This design was run with a modified .lib file in place of the original IHP SG13G2 PDK's. Gate delays, capacitances and power were changed (see the excerpt below), so these are not the results of the original IHP SG13G2. The PDK's .lef, .gds and wire RC files are unchanged.

<file path="config.mk">
export PLATFORM = ihp-sg13g2
export DESIGN_NAME = vga_sync_gen
export DESIGN_NICKNAME = d
export VERILOG_FILES = /design/src/rtl/vga_pkg.sv /design/src/rtl/pixel_tick_gen.sv /design/src/rtl/vga_sync_gen.sv
export SDC_FILE = /design/constraint.sdc
export NUM_CORES = 1
export LEC_CHECK = 0
export ABC_AREA = 0
export BUFFER_PORTS_ARGS = -buffer_cell sg13g2_buf_2
export CORE_MARGIN = 22
export CORE_UTILIZATION = 48
export CTS_BUF_LIST = sg13g2_buf_4 sg13g2_buf_8 sg13g2_buf_16
export DETAILED_ROUTE_END_ITERATION = 16
export GPL_TIMING_DRIVEN = 0
export LIB_FILES = /design/modified/sg13g2_stdcell_typ_1p20V_25C.lib
export PLACE_DENSITY_LB_ADDON = 0.25
export REMOVE_ABC_BUFFERS = 1
export SKIP_CTS_REPAIR_TIMING = 1
export SLEW_MARGIN = 20
export SYNTH_ARGS = -nofsm -noshare
export SYNTH_HDL_FRONTEND = slang
export SYNTH_SLANG_ARGS = --single-unit
</file>
<file path="constraint.sdc">
create_clock -name clk -period 0.8 [get_ports clk]
set_input_delay 0.12 -clock clk [delete_from_list [all_inputs] [get_ports clk]]
set_output_delay 0.12 -clock clk [all_outputs]
set_load 0.01 [all_outputs]
</file>
<file path="src/rtl/vga_pkg.sv">
// Shared 640x480@60 VGA timing constants and coordinate helpers for the sync
// generator and its downstream pixel_generation consumer.
package vga_pkg;

  localparam int unsigned COORD_W   = 10;
  localparam int unsigned CLK_DIV   = 4;

  localparam int unsigned H_DISPLAY = 640;
  localparam int unsigned H_FRONT   = 16;
  localparam int unsigned H_SYNC    = 96;
  localparam int unsigned H_BACK    = 48;
  localparam int unsigned H_TOTAL   = H_DISPLAY + H_FRONT + H_SYNC + H_BACK;
  localparam int unsigned H_SYNC_START = H_DISPLAY + H_FRONT;
  localparam int unsigned H_SYNC_END   = H_SYNC_START + H_SYNC;

  localparam int unsigned V_DISPLAY = 480;
  localparam int unsigned V_FRONT   = 10;
  localparam int unsigned V_SYNC    = 2;
  localparam int unsigned V_BACK    = 33;
  localparam int unsigned V_TOTAL   = V_DISPLAY + V_FRONT + V_SYNC + V_BACK;
  localparam int unsigned V_SYNC_START = V_DISPLAY + V_FRONT;
  localparam int unsigned V_SYNC_END   = V_SYNC_START + V_SYNC;

  localparam int unsigned X_MAX = H_DISPLAY - 1;
  localparam int unsigned Y_MAX = V_DISPLAY - 1;

  typedef logic [COORD_W-1:0] coord_t;

  // True when lo <= pos < hi.
  function automatic logic in_window(input coord_t pos, input int unsigned lo,
                                     input int unsigned hi);
    return (pos >= coord_t'(lo)) && (pos < coord_t'(hi));
  endfunction

endpackage

</file>
<file path="src/rtl/pixel_tick_gen.sv">
// Clock divider: one-clk p_tick pulse every CLK_DIV system clocks.
module pixel_tick_gen #(
  parameter int unsigned CLK_DIV = vga_pkg::CLK_DIV
) (
  input  logic clk,
  input  logic reset,
  output logic p_tick
);

  localparam int unsigned DIV_W = (CLK_DIV > 1) ? $clog2(CLK_DIV) : 1;

  logic [DIV_W-1:0] div_cnt;

  always_ff @(posedge clk or posedge reset) begin
    if (reset)       div_cnt <= '0;
    else if (p_tick) div_cnt <= '0;
    else             div_cnt <= div_cnt + DIV_W'(1);
  end

  assign p_tick = (div_cnt == DIV_W'(CLK_DIV - 1));

endmodule

</file>
<file path="src/rtl/vga_sync_gen.sv">
// VGA scan counters and sync generation; syncs are registered from the
// next-state counters so they move on the same edge as x/y.
module vga_sync_gen
  import vga_pkg::*;
#(
  parameter int unsigned H_DISPLAY = vga_pkg::H_DISPLAY,
  parameter int unsigned H_FRONT   = vga_pkg::H_FRONT,
  parameter int unsigned H_SYNC    = vga_pkg::H_SYNC,
  parameter int unsigned H_BACK    = vga_pkg::H_BACK,
  parameter int unsigned V_DISPLAY = vga_pkg::V_DISPLAY,
  parameter int unsigned V_FRONT   = vga_pkg::V_FRONT,
  parameter int unsigned V_SYNC    = vga_pkg::V_SYNC,
  parameter int unsigned V_BACK    = vga_pkg::V_BACK,
  parameter int unsigned CLK_DIV   = vga_pkg::CLK_DIV
) (
  input  logic               clk,
  input  logic               reset,
  output logic               p_tick,
  output logic [COORD_W-1:0] x,
  output logic [COORD_W-1:0] y,
  output logic               video_on,
  output logic               hsync,
  output logic               vsync,
  output logic               frame_tick
);

  localparam int unsigned HT      = H_DISPLAY + H_FRONT + H_SYNC + H_BACK;
  localparam int unsigned VT      = V_DISPLAY + V_FRONT + V_SYNC + V_BACK;
  localparam int unsigned HS_LO   = H_DISPLAY + H_FRONT;
  localparam int unsigned HS_HI   = HS_LO + H_SYNC;
  localparam int unsigned VS_LO   = V_DISPLAY + V_FRONT;
  localparam int unsigned VS_HI   = VS_LO + V_SYNC;

  coord_t h_cnt, v_cnt;
  coord_t h_next, v_next;
  logic   h_last, v_last;

  pixel_tick_gen #(.CLK_DIV(CLK_DIV)) u_tick (
    .clk    (clk),
    .reset  (reset),
    .p_tick (p_tick)
  );

  assign h_last = (h_cnt == COORD_W'(HT - 1));
  assign v_last = (v_cnt == COORD_W'(VT - 1));

  // Next scan position; both counters wrap together on the last pixel.
  always_comb begin
    h_next = h_cnt;
    v_next = v_cnt;
    if (p_tick) begin
      if (h_last) begin
        h_next = '0;
        v_next = v_last ? '0 : v_cnt + COORD_W'(1);
      end else begin
        h_next = h_cnt + COORD_W'(1);
      end
    end
  end

  always_ff @(posedge clk or posedge reset) begin
    if (reset) begin
      h_cnt <= '0;
      v_cnt <= '0;
      hsync <= 1'b1;
      vsync <= 1'b1;
    end else begin
      h_cnt <= h_next;
      v_cnt <= v_next;
      hsync <= ~in_window(h_next, HS_LO, HS_HI);
      vsync <= ~in_window(v_next, VS_LO, VS_HI);
    end
  end

  assign x          = h_cnt;
  assign y          = v_cnt;
  assign video_on   = (h_cnt < COORD_W'(H_DISPLAY)) && (v_cnt < COORD_W'(V_DISPLAY));
  assign frame_tick = p_tick && h_last && v_last;

endmodule
</file>
<file path="ihp-sg13g2_excerpts/config.mk">
# Excerpt of ihp-sg13g2/config.mk
# The design's config.mk overrides what is set with ?=.
export DONT_USE_CELLS += \
sg13g2_lgcp_1 \
sg13g2_sighold \
sg13g2_slgcp_1 \
sg13g2_dfrbp_2
export CORE_MARGIN ?= 17.5
export PLACE_DENSITY ?= 0.65
export MIN_ROUTING_LAYER    ?= Metal2
export MAX_ROUTING_LAYER    ?= Metal5
</file>
<file path="ihp-sg13g2_excerpts/tech.lef">
# Excerpt of ihp-sg13g2/lef/sg13g2_tech.lef
LAYER Metal1
  TYPE ROUTING ;
  DIRECTION HORIZONTAL ;
  PITCH 0.42 ;
  WIDTH 0.16 ;
END Metal1
LAYER Metal2
  TYPE ROUTING ;
  DIRECTION VERTICAL ;
  PITCH 0.48 ;
  WIDTH 0.20 ;
END Metal2
LAYER Metal3
  TYPE ROUTING ;
  DIRECTION HORIZONTAL ;
  PITCH 0.42 ;
  WIDTH 0.20 ;
END Metal3
LAYER Metal4
  TYPE ROUTING ;
  DIRECTION VERTICAL ;
  PITCH 0.48 ;
  WIDTH 0.20 ;
END Metal4
LAYER Metal5
  TYPE ROUTING ;
  DIRECTION HORIZONTAL ;
  PITCH 0.42 ;
  WIDTH 0.20 ;
END Metal5
# Excerpt of ihp-sg13g2/lef/sg13g2_stdcell.lef
SITE CoreSite
  CLASS CORE ;
  SIZE 0.48 BY 3.78 ;
END CoreSite
</file>
<file path="ihp-sg13g2_excerpts/setRC.tcl">
# Excerpt of ihp-sg13g2/setRC.tcl
# kohm/um and pF/um, for estimates until the routed wires are extracted.
set_layer_rc -layer Metal2 -resistance 2.53519E-03 -capacitance 1.69121E-04
set_layer_rc -layer Metal3 -resistance 1.54329E-03 -capacitance 1.82832E-04
set_layer_rc -layer Metal4 -resistance 6.31424E-04 -capacitance 1.66454E-04
set_layer_rc -layer Metal5 -resistance 6.84051E-04 -capacitance 8.57431E-05
set_wire_rc -signal -resistance 2.07259E-03 -capacitance 1.73072E-04
set_wire_rc -clock -resistance 2.48603E-03 -capacitance 1.44812E-04
</file>
<file path="ihp-sg13g2_excerpts/modified/cells.lib">
/* Modified .lib (not the original IHP SG13G2 values) */
/* Excerpt of the modified library that the flow read. It holds, for a selection of cell families,
   the type with the most total area after synthesis. Some cells of the worst setup path after
   layout are included. Delay tables are given for some arcs of that path, cut to the rows and
   columns near its slews and loads. Where several tables fit an arc's edges, the slowest sets its
   delay; tables that set no delay on this path are left out. Further tables are examples, with
   their first few index points only. Everything else is left out. */
/* /design/modified/sg13g2_stdcell_typ_1p20V_25C.lib (modified) */
library (sg13g2_stdcell_typ_1p20V_25C) {
  delay_model : table_lookup;
  capacitive_load_unit (1,pf);
  leakage_power_unit : "1pW";
  time_unit : "1ns";
  voltage_unit : "1V";
  nom_voltage : 1.2;
  power_lut_template (POWER_7x7ds1) {
    variable_1 : input_transition_time;
    variable_2 : total_output_net_capacitance;
  }
  lu_table_template (TIMING_DELAY_7x7ds1) {
    variable_1 : input_net_transition;
    variable_2 : total_output_net_capacitance;
  }
  power_lut_template (passive_POWER_7x1ds1) {
    variable_1 : input_transition_time;
  }
  cell (sg13g2_a22oi_1) {
    area : 10.8486;
    cell_leakage_power : 55.546;
    pin (Y) {
      direction : "output";
      function : "!((A1*A2)+(B1*B2))";
      timing () {
        related_pin : "A1";
        timing_sense : negative_unate;
        timing_type : combinational;
        cell_rise (TIMING_DELAY_7x7ds1) {
          index_1 ("0.0186, 0.0966");
          index_2 ("0.001, 0.0234");
          values ( \
            "0.0356897, 0.122463", \
            "0.0541385, 0.144445" \
          );
        }
      }
    }
    pin (A1) {
      direction : "input";
      capacitance : 0.00248289;
    }
    pin (A2) {
      direction : "input";
      capacitance : 0.00247655;
    }
    pin (B1) {
      direction : "input";
      capacitance : 0.0024303;
    }
    pin (B2) {
      direction : "input";
      capacitance : 0.00241231;
    }
  }
  cell (sg13g2_and4_1) {
    area : 14.5152;
    cell_leakage_power : 91.1454;
    pin (X) {
      direction : "output";
      function : "(A*B*C*D)";
      timing () {
        related_pin : "C";
        timing_sense : positive_unate;
        timing_type : combinational;
        cell_rise (TIMING_DELAY_7x7ds1) {
          index_1 ("0.0186, 0.0966");
          index_2 ("0.001, 0.0234, 0.039");
          values ( \
            "0.0773359, 0.124768, 0.150487", \
            "0.0934714, 0.141069, 0.166969" \
          );
        }
      }
      internal_power () {
        related_pin : "D";
        rise_power (POWER_7x7ds1) {
          index_1 ("0.0186, 0.0966, 0.174");
          index_2 ("0.001, 0.0234, 0.039");
          values ( \
            "0.0108037, 0.011058, 0.0110982", \
            "0.0105937, 0.0109134, 0.0109442", \
            "0.0105886, 0.0107789, 0.0108341" \
          );
        }
      }
    }
    pin (A) {
      direction : "input";
      capacitance : 0.00180103;
    }
    pin (B) {
      direction : "input";
      capacitance : 0.0018968;
    }
    pin (C) {
      direction : "input";
      capacitance : 0.0018933;
    }
    pin (D) {
      direction : "input";
      capacitance : 0.00189935;
    }
  }
  cell (sg13g2_buf_1) {
    area : 7.2576;
    cell_leakage_power : 60.6744;
    pin (X) {
      direction : "output";
      function : "A";
      timing () {
        related_pin : "A";
        timing_sense : positive_unate;
        timing_type : combinational;
        cell_rise (TIMING_DELAY_7x7ds1) {
          index_1 ("0.0186, 0.0966");
          index_2 ("0.001, 0.0234, 0.039");
          values ( \
            "0.0477129, 0.110702, 0.152535", \
            "0.0796553, 0.143259, 0.18516" \
          );
        }
      }
    }
    pin (A) {
      direction : "input";
      capacitance : 0.00181071;
    }
  }
  cell (sg13g2_dfrbpq_1) {
    area : 48.9888;
    cell_leakage_power : 423.728;
    pin (Q) {
      direction : "output";
      function : "IQ";
    }
    pin (CLK) {
      direction : "input";
      capacitance : 0.00204956;
      internal_power () {
        rise_power (passive_POWER_7x1ds1) {
          index_1 ("0.0186, 0.0966");
          values ( \
            "0.0134771, 0.0130058" \
          );
        }
      }
    }
    pin (D) {
      direction : "input";
      capacitance : 0.00105052;
    }
    pin (RESET_B) {
      direction : "input";
      capacitance : 0.00376413;
    }
    ff (IQ,IQN) {
      clear : "RESET_B'";
      clocked_on : "CLK";
      next_state : "D";
    }
  }
  cell (sg13g2_dfrbpq_2) {
    area : 50.8032;
    pin (Q) {
      direction : "output";
      function : "IQ";
      timing () {
        related_pin : "CLK";
        timing_sense : non_unate;
        timing_type : rising_edge;
        cell_fall (TIMING_DELAY_7x7ds1) {
          index_1 ("0.0186, 0.0966");
          index_2 ("0.001, 0.0468");
          values ( \
            "0.115089, 0.158127", \
            "0.141017, 0.184005" \
          );
        }
      }
    }
    pin (CLK) {
      direction : "input";
      capacitance : 0.0020565;
    }
    pin (D) {
      direction : "input";
      capacitance : 0.00105323;
    }
    pin (RESET_B) {
      direction : "input";
      capacitance : 0.00379673;
    }
    ff (IQ,IQN) {
      clear : "RESET_B'";
      clocked_on : "CLK";
      next_state : "D";
    }
  }
  cell (sg13g2_inv_1) {
    area : 5.4432;
    cell_leakage_power : 28.9815;
    pin (Y) {
      direction : "output";
      function : "!(A)";
      timing () {
        related_pin : "A";
        timing_sense : negative_unate;
        timing_type : combinational;
        cell_rise (TIMING_DELAY_7x7ds1) {
          index_1 ("0.0186, 0.0966");
          index_2 ("0.001, 0.0234, 0.039");
          values ( \
            "0.0176856, 0.0730113, 0.110198", \
            "0.0342567, 0.109546, 0.148214" \
          );
        }
      }
    }
    pin (A) {
      direction : "input";
      capacitance : 0.00237998;
    }
  }
  cell (sg13g2_mux2_1) {
    area : 18.144;
    cell_leakage_power : 115.779;
    pin (X) {
      direction : "output";
      function : "(!S*A0)+(S*A1)";
      timing () {
        related_pin : "S";
        timing_sense : negative_unate;
        timing_type : combinational;
        when : "(A0 * !A1)";
        cell_fall (TIMING_DELAY_7x7ds1) {
          index_1 ("0.0186, 0.0966");
          index_2 ("0.001, 0.0234");
          values ( \
            "0.113658, 0.167841", \
            "0.141033, 0.195158" \
          );
        }
      }
    }
    pin (A0) {
      direction : "input";
      capacitance : 0.00205761;
    }
    pin (A1) {
      direction : "input";
      capacitance : 0.00213461;
    }
    pin (S) {
      direction : "input";
      capacitance : 0.00373723;
    }
  }
  cell (sg13g2_nand3_1) {
    area : 9.072;
    cell_leakage_power : 49.6953;
    pin (Y) {
      direction : "output";
      function : "!(A*B*C)";
    }
    pin (A) {
      direction : "input";
      capacitance : 0.00218863;
    }
    pin (B) {
      direction : "input";
      capacitance : 0.00228721;
    }
    pin (C) {
      direction : "input";
      capacitance : 0.00226417;
    }
  }
  cell (sg13g2_nand4_1) {
    area : 10.8864;
    pin (Y) {
      direction : "output";
      function : "!(A*B*C*D)";
      timing () {
        related_pin : "C";
        timing_sense : negative_unate;
        timing_type : combinational;
        cell_fall (TIMING_DELAY_7x7ds1) {
          index_1 ("0.0186, 0.0966, 0.174");
          index_2 ("0.001, 0.0234, 0.039");
          values ( \
            "0.0498895, 0.161982, 0.239161", \
            "0.0660492, 0.180874, 0.258316", \
            "0.0773407, 0.197297, 0.275176" \
          );
        }
      }
    }
    pin (A) {
      direction : "input";
      capacitance : 0.00218198;
    }
    pin (B) {
      direction : "input";
      capacitance : 0.00228786;
    }
    pin (C) {
      direction : "input";
      capacitance : 0.00230209;
    }
    pin (D) {
      direction : "input";
      capacitance : 0.0022795;
    }
  }
  cell (sg13g2_nor2_1) {
    area : 7.2576;
    cell_leakage_power : 40.6325;
    pin (Y) {
      direction : "output";
      function : "!(A+B)";
    }
    pin (A) {
      direction : "input";
      capacitance : 0.00288865;
    }
    pin (B) {
      direction : "input";
      capacitance : 0.00277311;
    }
  }
  cell (sg13g2_nor2_2) {
    area : 10.8864;
    pin (Y) {
      direction : "output";
      function : "!(A+B)";
      timing () {
        related_pin : "B";
        timing_sense : negative_unate;
        timing_type : combinational;
        cell_rise (TIMING_DELAY_7x7ds1) {
          index_1 ("0.0186, 0.0966, 0.174");
          index_2 ("0.001, 0.0234");
          values ( \
            "0.0254699, 0.0814401", \
            "0.0422996, 0.109258", \
            "0.0509597, 0.132523" \
          );
        }
      }
    }
    pin (A) {
      direction : "input";
      capacitance : 0.00551315;
    }
    pin (B) {
      direction : "input";
      capacitance : 0.0053241;
    }
  }
  cell (sg13g2_o21ai_1) {
    area : 9.072;
    cell_leakage_power : 54.4552;
    pin (Y) {
      direction : "output";
      function : "!((A1+A2)*B1)";
      timing () {
        related_pin : "A1";
        timing_sense : negative_unate;
        timing_type : combinational;
        cell_rise (TIMING_DELAY_7x7ds1) {
          index_1 ("0.0186, 0.0966, 0.174");
          index_2 ("0.001, 0.0234");
          values ( \
            "0.0441154, 0.147594", \
            "0.0629299, 0.168981", \
            "0.0751634, 0.187285" \
          );
        }
      }
    }
    pin (A1) {
      direction : "input";
      capacitance : 0.0023938;
    }
    pin (A2) {
      direction : "input";
      capacitance : 0.00237183;
    }
    pin (B1) {
      direction : "input";
      capacitance : 0.00227884;
    }
  }
  cell (sg13g2_or2_2) {
    area : 10.8864;
    cell_leakage_power : 124.408;
    pin (X) {
      direction : "output";
      function : "(A+B)";
      timing () {
        related_pin : "A";
        timing_sense : positive_unate;
        timing_type : combinational;
        cell_rise (TIMING_DELAY_7x7ds1) {
          index_1 ("0.0186, 0.0966");
          index_2 ("0.001, 0.0468");
          values ( \
            "0.04727, 0.0981128", \
            "0.0767666, 0.128155" \
          );
        }
      }
    }
    pin (A) {
      direction : "input";
      capacitance : 0.00252977;
    }
    pin (B) {
      direction : "input";
      capacitance : 0.00235214;
    }
  }
  cell (sg13g2_xnor2_1) {
    area : 14.5152;
    cell_leakage_power : 107.122;
    pin (Y) {
      direction : "output";
      function : "!(A^B)";
      timing () {
        related_pin : "A";
        timing_sense : non_unate;
        timing_type : combinational;
        cell_rise (TIMING_DELAY_7x7ds1) {
          index_1 ("0.0186, 0.0966");
          index_2 ("0.001, 0.0234");
          values ( \
            "0.0375333, 0.128626", \
            "0.0565371, 0.150822" \
          );
        }
      }
      internal_power () {
        related_pin : "B";
        rise_power (POWER_7x7ds1) {
          index_1 ("0.0186, 0.0966, 0.174");
          index_2 ("0.001, 0.0234");
          values ( \
            "0.00771602, 0.00768395", \
            "0.00738895, 0.00754187", \
            "0.00739436, 0.00755539" \
          );
        }
      }
    }
    pin (A) {
      direction : "input";
      capacitance : 0.00455365;
    }
    pin (B) {
      direction : "input";
      capacitance : 0.00412153;
    }
  }
}
</file>
Results with the modified .lib:
# Word level (Yosys, flattened, before mapping)
# Index checks and enable logic that the tools add are counted.
dict set report op_classes {
  n_addsub 3
  bitwise_logic 2
  magnitude_cmp 6
  n_eq_ne 3
  muxes 6
  n_reduce_logical 5
}
# cell n
set op_table {}
lappend op_table {{$mux W10} 5}
lappend op_table {{$add A10 B1 Y10 const B} 2}
lappend op_table {{$eq A10 B10 Y1 const B} 2}
lappend op_table {{$lt A10 B10 Y1 const B} 2}
lappend op_table {{$lt A10 B9 Y1 const B} 2}
lappend op_table {{$ge A10 B10 Y1 const B} 1}
lappend op_table {{$ge A10 B9 Y1 const B} 1}
lappend op_table {{$logic_and A1 B1 Y1} 5}
lappend op_table {{$add A2 B1 Y2 const B} 1}
lappend op_table {{$eq A2 B2 Y1 const B} 1}
lappend op_table {{$mux W2} 1}
lappend op_table {{$not A1 Y1} 2}
dict set report word_totals {
  input_bits 2
  reg_bits 24
}

# Longest topological paths before layout
dict set report depth {
  depth_word 7
  mapped_depth 5
}

# Cells and area by module
# From an unflattened synthesis, not the netlist that was laid out.
dict set report hier_totals {
  cells_unflattened 130
  hier_area_um2 2271.6
}
# module instances cells_each area_per_inst_um2
set by_module_without_submodules {}
lappend by_module_without_submodules {vga_sync_gen 1 124 2139.1}
lappend by_module_without_submodules {pixel_tick_gen 1 6 132.5}

# Worst setup path after synthesis
# No wires, ideal clock.
dict set report synth_path {
  path_kind {register -> register}
  start {register h_cnt[1], in the netlist x[1]}
  end {register v_cnt[9], in the netlist y[9]}
  arrival_time_ps 689
  period_less_slack_ps 771
  stages_incl_launch_ff 6
  setup_time_ps 82
  t_required_ps 718
  slack_ps 29
  path_cell_list {dfrbpq_1 nand4_1 nor2_2 nand4_1 nor2_1 mux2_1}
}
dict set report synth_between {
  elab_chain_cells 3
}
# item line
set synth_rtl {}
lappend synth_rtl {{start: declaration} vga_sync_gen.sv:34} ;# coord_t h_cnt, v_cnt;
lappend synth_rtl {{start signal: assignment} vga_sync_gen.sv:68} ;# h_cnt <= h_next;
lappend synth_rtl {{$eq A10 B10 Y1} vga_sync_gen.sv:44} ;# assign h_last = (h_cnt == COORD_W'(HT - 1));
lappend synth_rtl {{$mux W10} vga_sync_gen.sv:52} ;# if (h_last) begin
lappend synth_rtl {{$mux W10} vga_sync_gen.sv:51} ;# if (p_tick) begin
lappend synth_rtl {{named net v_next[9]} vga_sync_gen.sv:35} ;# coord_t h_next, v_next;
lappend synth_rtl {{end signal: assignment} vga_sync_gen.sv:69} ;# v_cnt <= v_next;
lappend synth_rtl {{end: declaration} vga_sync_gen.sv:34}
# The timed path passes the listed nets, and every way through them passes these cells.

# Worst setup path in the final report
dict set report layout_path {
  start {register h_cnt[5], in the netlist x[5]}
  end {register v_cnt[9], in the netlist y[9]}
}
# The elaborated chain is that of the path after synthesis.

# The excerpt's cells in the synthesized netlist
# cell_type n area_um2
set synth_cell_usage {}
lappend synth_cell_usage {dfrbpq_1 24 1175.7}
lappend synth_cell_usage {xnor2_1 10 145.2}
lappend synth_cell_usage {and4_1 6 87.1}
lappend synth_cell_usage {nor2_1 11 79.8}
lappend synth_cell_usage {nand3_1 7 63.5}
lappend synth_cell_usage {inv_1 10 54.4}
lappend synth_cell_usage {o21ai_1 4 36.3}
lappend synth_cell_usage {nand4_1 3 32.7}
lappend synth_cell_usage {a22oi_1 2 21.7}
lappend synth_cell_usage {mux2_1 1 18.1}
lappend synth_cell_usage {nor2_2 1 10.9}
lappend synth_cell_usage {or2_2 1 10.9}
lappend synth_cell_usage {buf_1 1 7.3}
lappend synth_cell_usage {{other types (12)} 34 355.6}
lappend synth_cell_usage {total 115 2099.2}

# Cell delays on the worst setup path of the routed design
# Loads are pin plus wire capacitance. Wire resistance can move a delay away from a plain table lookup.
dict set report layout_launch {
  path_kind {register -> register}
  launch_clock_arrival_ns 0.1745
}
# cell_type arc edge_in_out input_wire_delay_ns in_slew_ns output_load_pF arc_delay_ns
set layout_path_arcs {}
lappend layout_path_arcs {dfrbpq_2 {CLK to Q} {rise to fall} 0.0000 0.0360 0.0248 0.1431}
lappend layout_path_arcs {nor2_2 {B to Y} {fall to rise} 0.0002 0.0349 0.0170 0.0703}
lappend layout_path_arcs {buf_1 {A to X} {rise to rise} 0.0002 0.0710 0.0050 0.0805}
lappend layout_path_arcs {and4_1 {C to X} {rise to rise} 0.0000 0.0303 0.0202 0.1202}
lappend layout_path_arcs {nand4_1 {C to Y} {rise to fall} 0.0003 0.0598 0.0161 0.1348}
lappend layout_path_arcs {nor2_1 {A to Y} {fall to rise} 0.0002 0.1291 0.0043 0.0754}
lappend layout_path_arcs {mux2_1 {S to X} {rise to fall} 0.0000 0.0521 0.0029 0.1301}
dict set report layout_path_end {
  arrival_time_ns 0.9300
  t_required_ns 0.9020
  slack_ns -0.0279
}

Results with the modified .lib:
==> flow_summary.ini <==
[run_status]
outcome = finished, violations left
failed_checks = negative setup slack

[clock_network]
cts.sinks = 24
clk_latency_ns = 0.18
cts_tree = done
clockBufferDepth = 2
numCtsBuffers = 5
htree_levels = 2
clk_transition_reported_paths_ns = 0.04
cts_root_buf = buf_4

[placed_design]
dp_hpwl_um = 2910
port_buffers = 26
dp_slack_ns = -0.173
place.gp.congestion = 0.508

[logic_synthesis]
postSynthAreaPerCell_um2 = 18.3
yosysTopAreaCellShare_pct = 56.0
syn_area_mm2 = 0.00210
seq_area_frac_synth_pct = 56.0
postSynthCellCount = 115
ys_top_cells_by_area = dfrbpq_1 56%, xnor2_1 6.9%, xor2_1 4.8%
yosys.area.top_type = dfrbpq_1
ys_warn_count = 1
synth-seq-cells = 24
synth.distinct_cells = 25

[final_layout]
final_nets = 187
insertedDiodeCount = 0
area_growth_syn_to_layout_pct = 32.5
drive_gt1_share_pct = 30.6
post-route-util_pct = 65.8

[floorplanning]
well_tap_count = 0
start_util_pct = 49.7
die_h_um = 110
coreArea_mm2 = 0.00423
fp.dieW_um = 110
ioPinCount = 27
fp.dieArea_mm2 = 0.0121
rows = 17

[route]
drc_errors = 0
wl_um = 4400
routed-wl-metal4_um = 204
wire_per_inst_um = 24.1
dr_wl_metal3_um = 1760
first_iter_violations = 82
drtAntennaViolNets = 0
drt-vias-per-instance = 5.82
vias = 1065
first_pass_iters = 4
wl_metal2_um = 2440

[sta]
fin_ws_ns = -0.0279
grt_setup_unrepaired = yes
hold_violations = 0
period_share_pct = 103
setup_viol = 7
post-route-min-period_ns = 0.828
drv_fanout = 0
slew_headroom_pct = 92.4
report.final.slew_viol_count = 0
clock_skew_ns = 0.00514
worst_pin_slew_ns = 0.192
max_freq_mhz = 1210

[worst_setup_path]
crit_path_end_kind = register
path_class = register to register
crit_arrival_ns = 0.93
critPathLaunchType = register
cp_max_fo = 6
worstPathRequired_ns = 0.90

[global_route]
track_usage_pct = 4.49
grt_max_degree = 9
antenna_found_initial = 0
first_global_vias = 912
grt_overflow = 0
grt_pass1_wl_um = 5840

[power]
power.density_mw_per_mm2 = 861
power_mw = 2.40
vdd_ir_drop_max_uv = 7030
p_leak_nw = 61.7

[hold_path]
worst_hold_path_type = register to register

[job]
max-cap-violations = 0
-- layout by cell type, fill, tap and decap left out, drive strengths merged --
| master | count |
|---|---|
| buf | 69 |
| dfrbpq | 24 |
| nor2 | 12 |
| xnor2 | 10 |
| inv | 10 |
| nand3 | 7 |
| xor2 | 7 |
| nand2 | 6 |
| and4 | 6 |
| and2 | 5 |
| o21ai | 4 |
| nor3 | 4 |
| nand4 | 3 |
| nor2b | 3 |
| and3 | 2 |
| a22oi | 2 |
| or2 | 2 |
| nor4 | 2 |
| mux2 | 1 |
| a21o | 1 |
| nand2b | 1 |
| a21oi | 1 |
| a221oi | 1 |
-- where the power goes --
group	internal [mW]	total, mW	switching, mW
combinational	0.00393	0.0185	0.0145
sequential	1.96	1.96	0
clock	0.200	0.420	0.220
-- final timing paths --
check	slack (ns)	cells past startpoint	startpoint	endpoint
worst min-delay path	0.20	1	x[3]$_DFF_PP0_	x[3]$_DFF_PP0_
worst min register to register	0.20	1	x[3]$_DFF_PP0_	x[3]$_DFF_PP0_
min in group asynchronous	0.25	3	reset	y[2]$_DFF_PP0_
worst max-delay path	-0.03	6	x[5]$_DFF_PP0_	y[9]$_DFF_PP0_
max in group asynchronous	0.30	4	reset	hsync$_DFF_PP1_
worst max register to register	-0.03	6	x[5]$_DFF_PP0_	y[9]$_DFF_PP0_
-- metal layers --
metal,vias to the layer above,part of all wire [%],track usage (%)
Metal1,551,-,-
Metal3,47,40,6.75
Metal2,467,55,11.9
Metal4,0,4.6,0
Metal5,-,0,0
-- flip-flops by register name, summed over array words and instances, names as in the netlist --
register	count
u_tick.div_cnt	2
vsync	1
x	10
y	10
hsync	1
-- worst max-delay path: stages, from the launching register on --
cell and delay [ns]:
dfrbpq_2 0.14, nor2_2 0.07, buf_1 0.08, and4_1 0.12, nand4_1 0.13, nor2_1 0.08, mux2_1 0.13
-- synthesized netlist by cell type --
library cell  number
dfrbpq_1          24
nor2_1            11
inv_1             10
xnor2_1           10
nand3_1            7
xor2_1             7
and4_1             6
nand2_1            6
and2_1             5
nor3_1             4
o21ai_1            4
nand4_1            3
nor2b_1            3
a22oi_1            2
and3_1             2
nor4_1             2
a21o_1             1
a21oi_1            1
a221oi_1           1
buf_1              1
mux2_1             1
nand2b_1           1
nor2_2             1
or2_1              1
or2_2              1
-- final cells by class --
class / count / area, µm²
fill: 210 / 1440
sequential: 24 / 1190
multi-input combinational: 80 / 896
timing repair buffer: 64 / 562
clock buffer: 5 / 72.6
inverter: 10 / 56.2
-- kinds of logic (layout without fill, tap and decap cells) --
logic type,Yosys count,after routing,share of synthesized area (%)
mux,1,1,0.864
simple gates,53,53,23.9
buf+inv,11,79,2.94
compound gates,9,9,4.49
flops,24,24,56.0
xor+xnor,17,17,11.8
-- per-stage QoR --
stage	area (µm²)	instances	hold WS (ns)	TNS (ns)
2_1_floorplan	2090	114	0.173	0
3_3_place_gp	2330	140	0.184	-0.167
3_5_place_dp	2370	146	0.188	-0.510
4_1_cts	2440	151	0.196	-0.694
5_1_grt	2780	183	0.205	-0.571
6_report	2780	183	0.196	-0.123
Power figures use the tool's default switching activity.
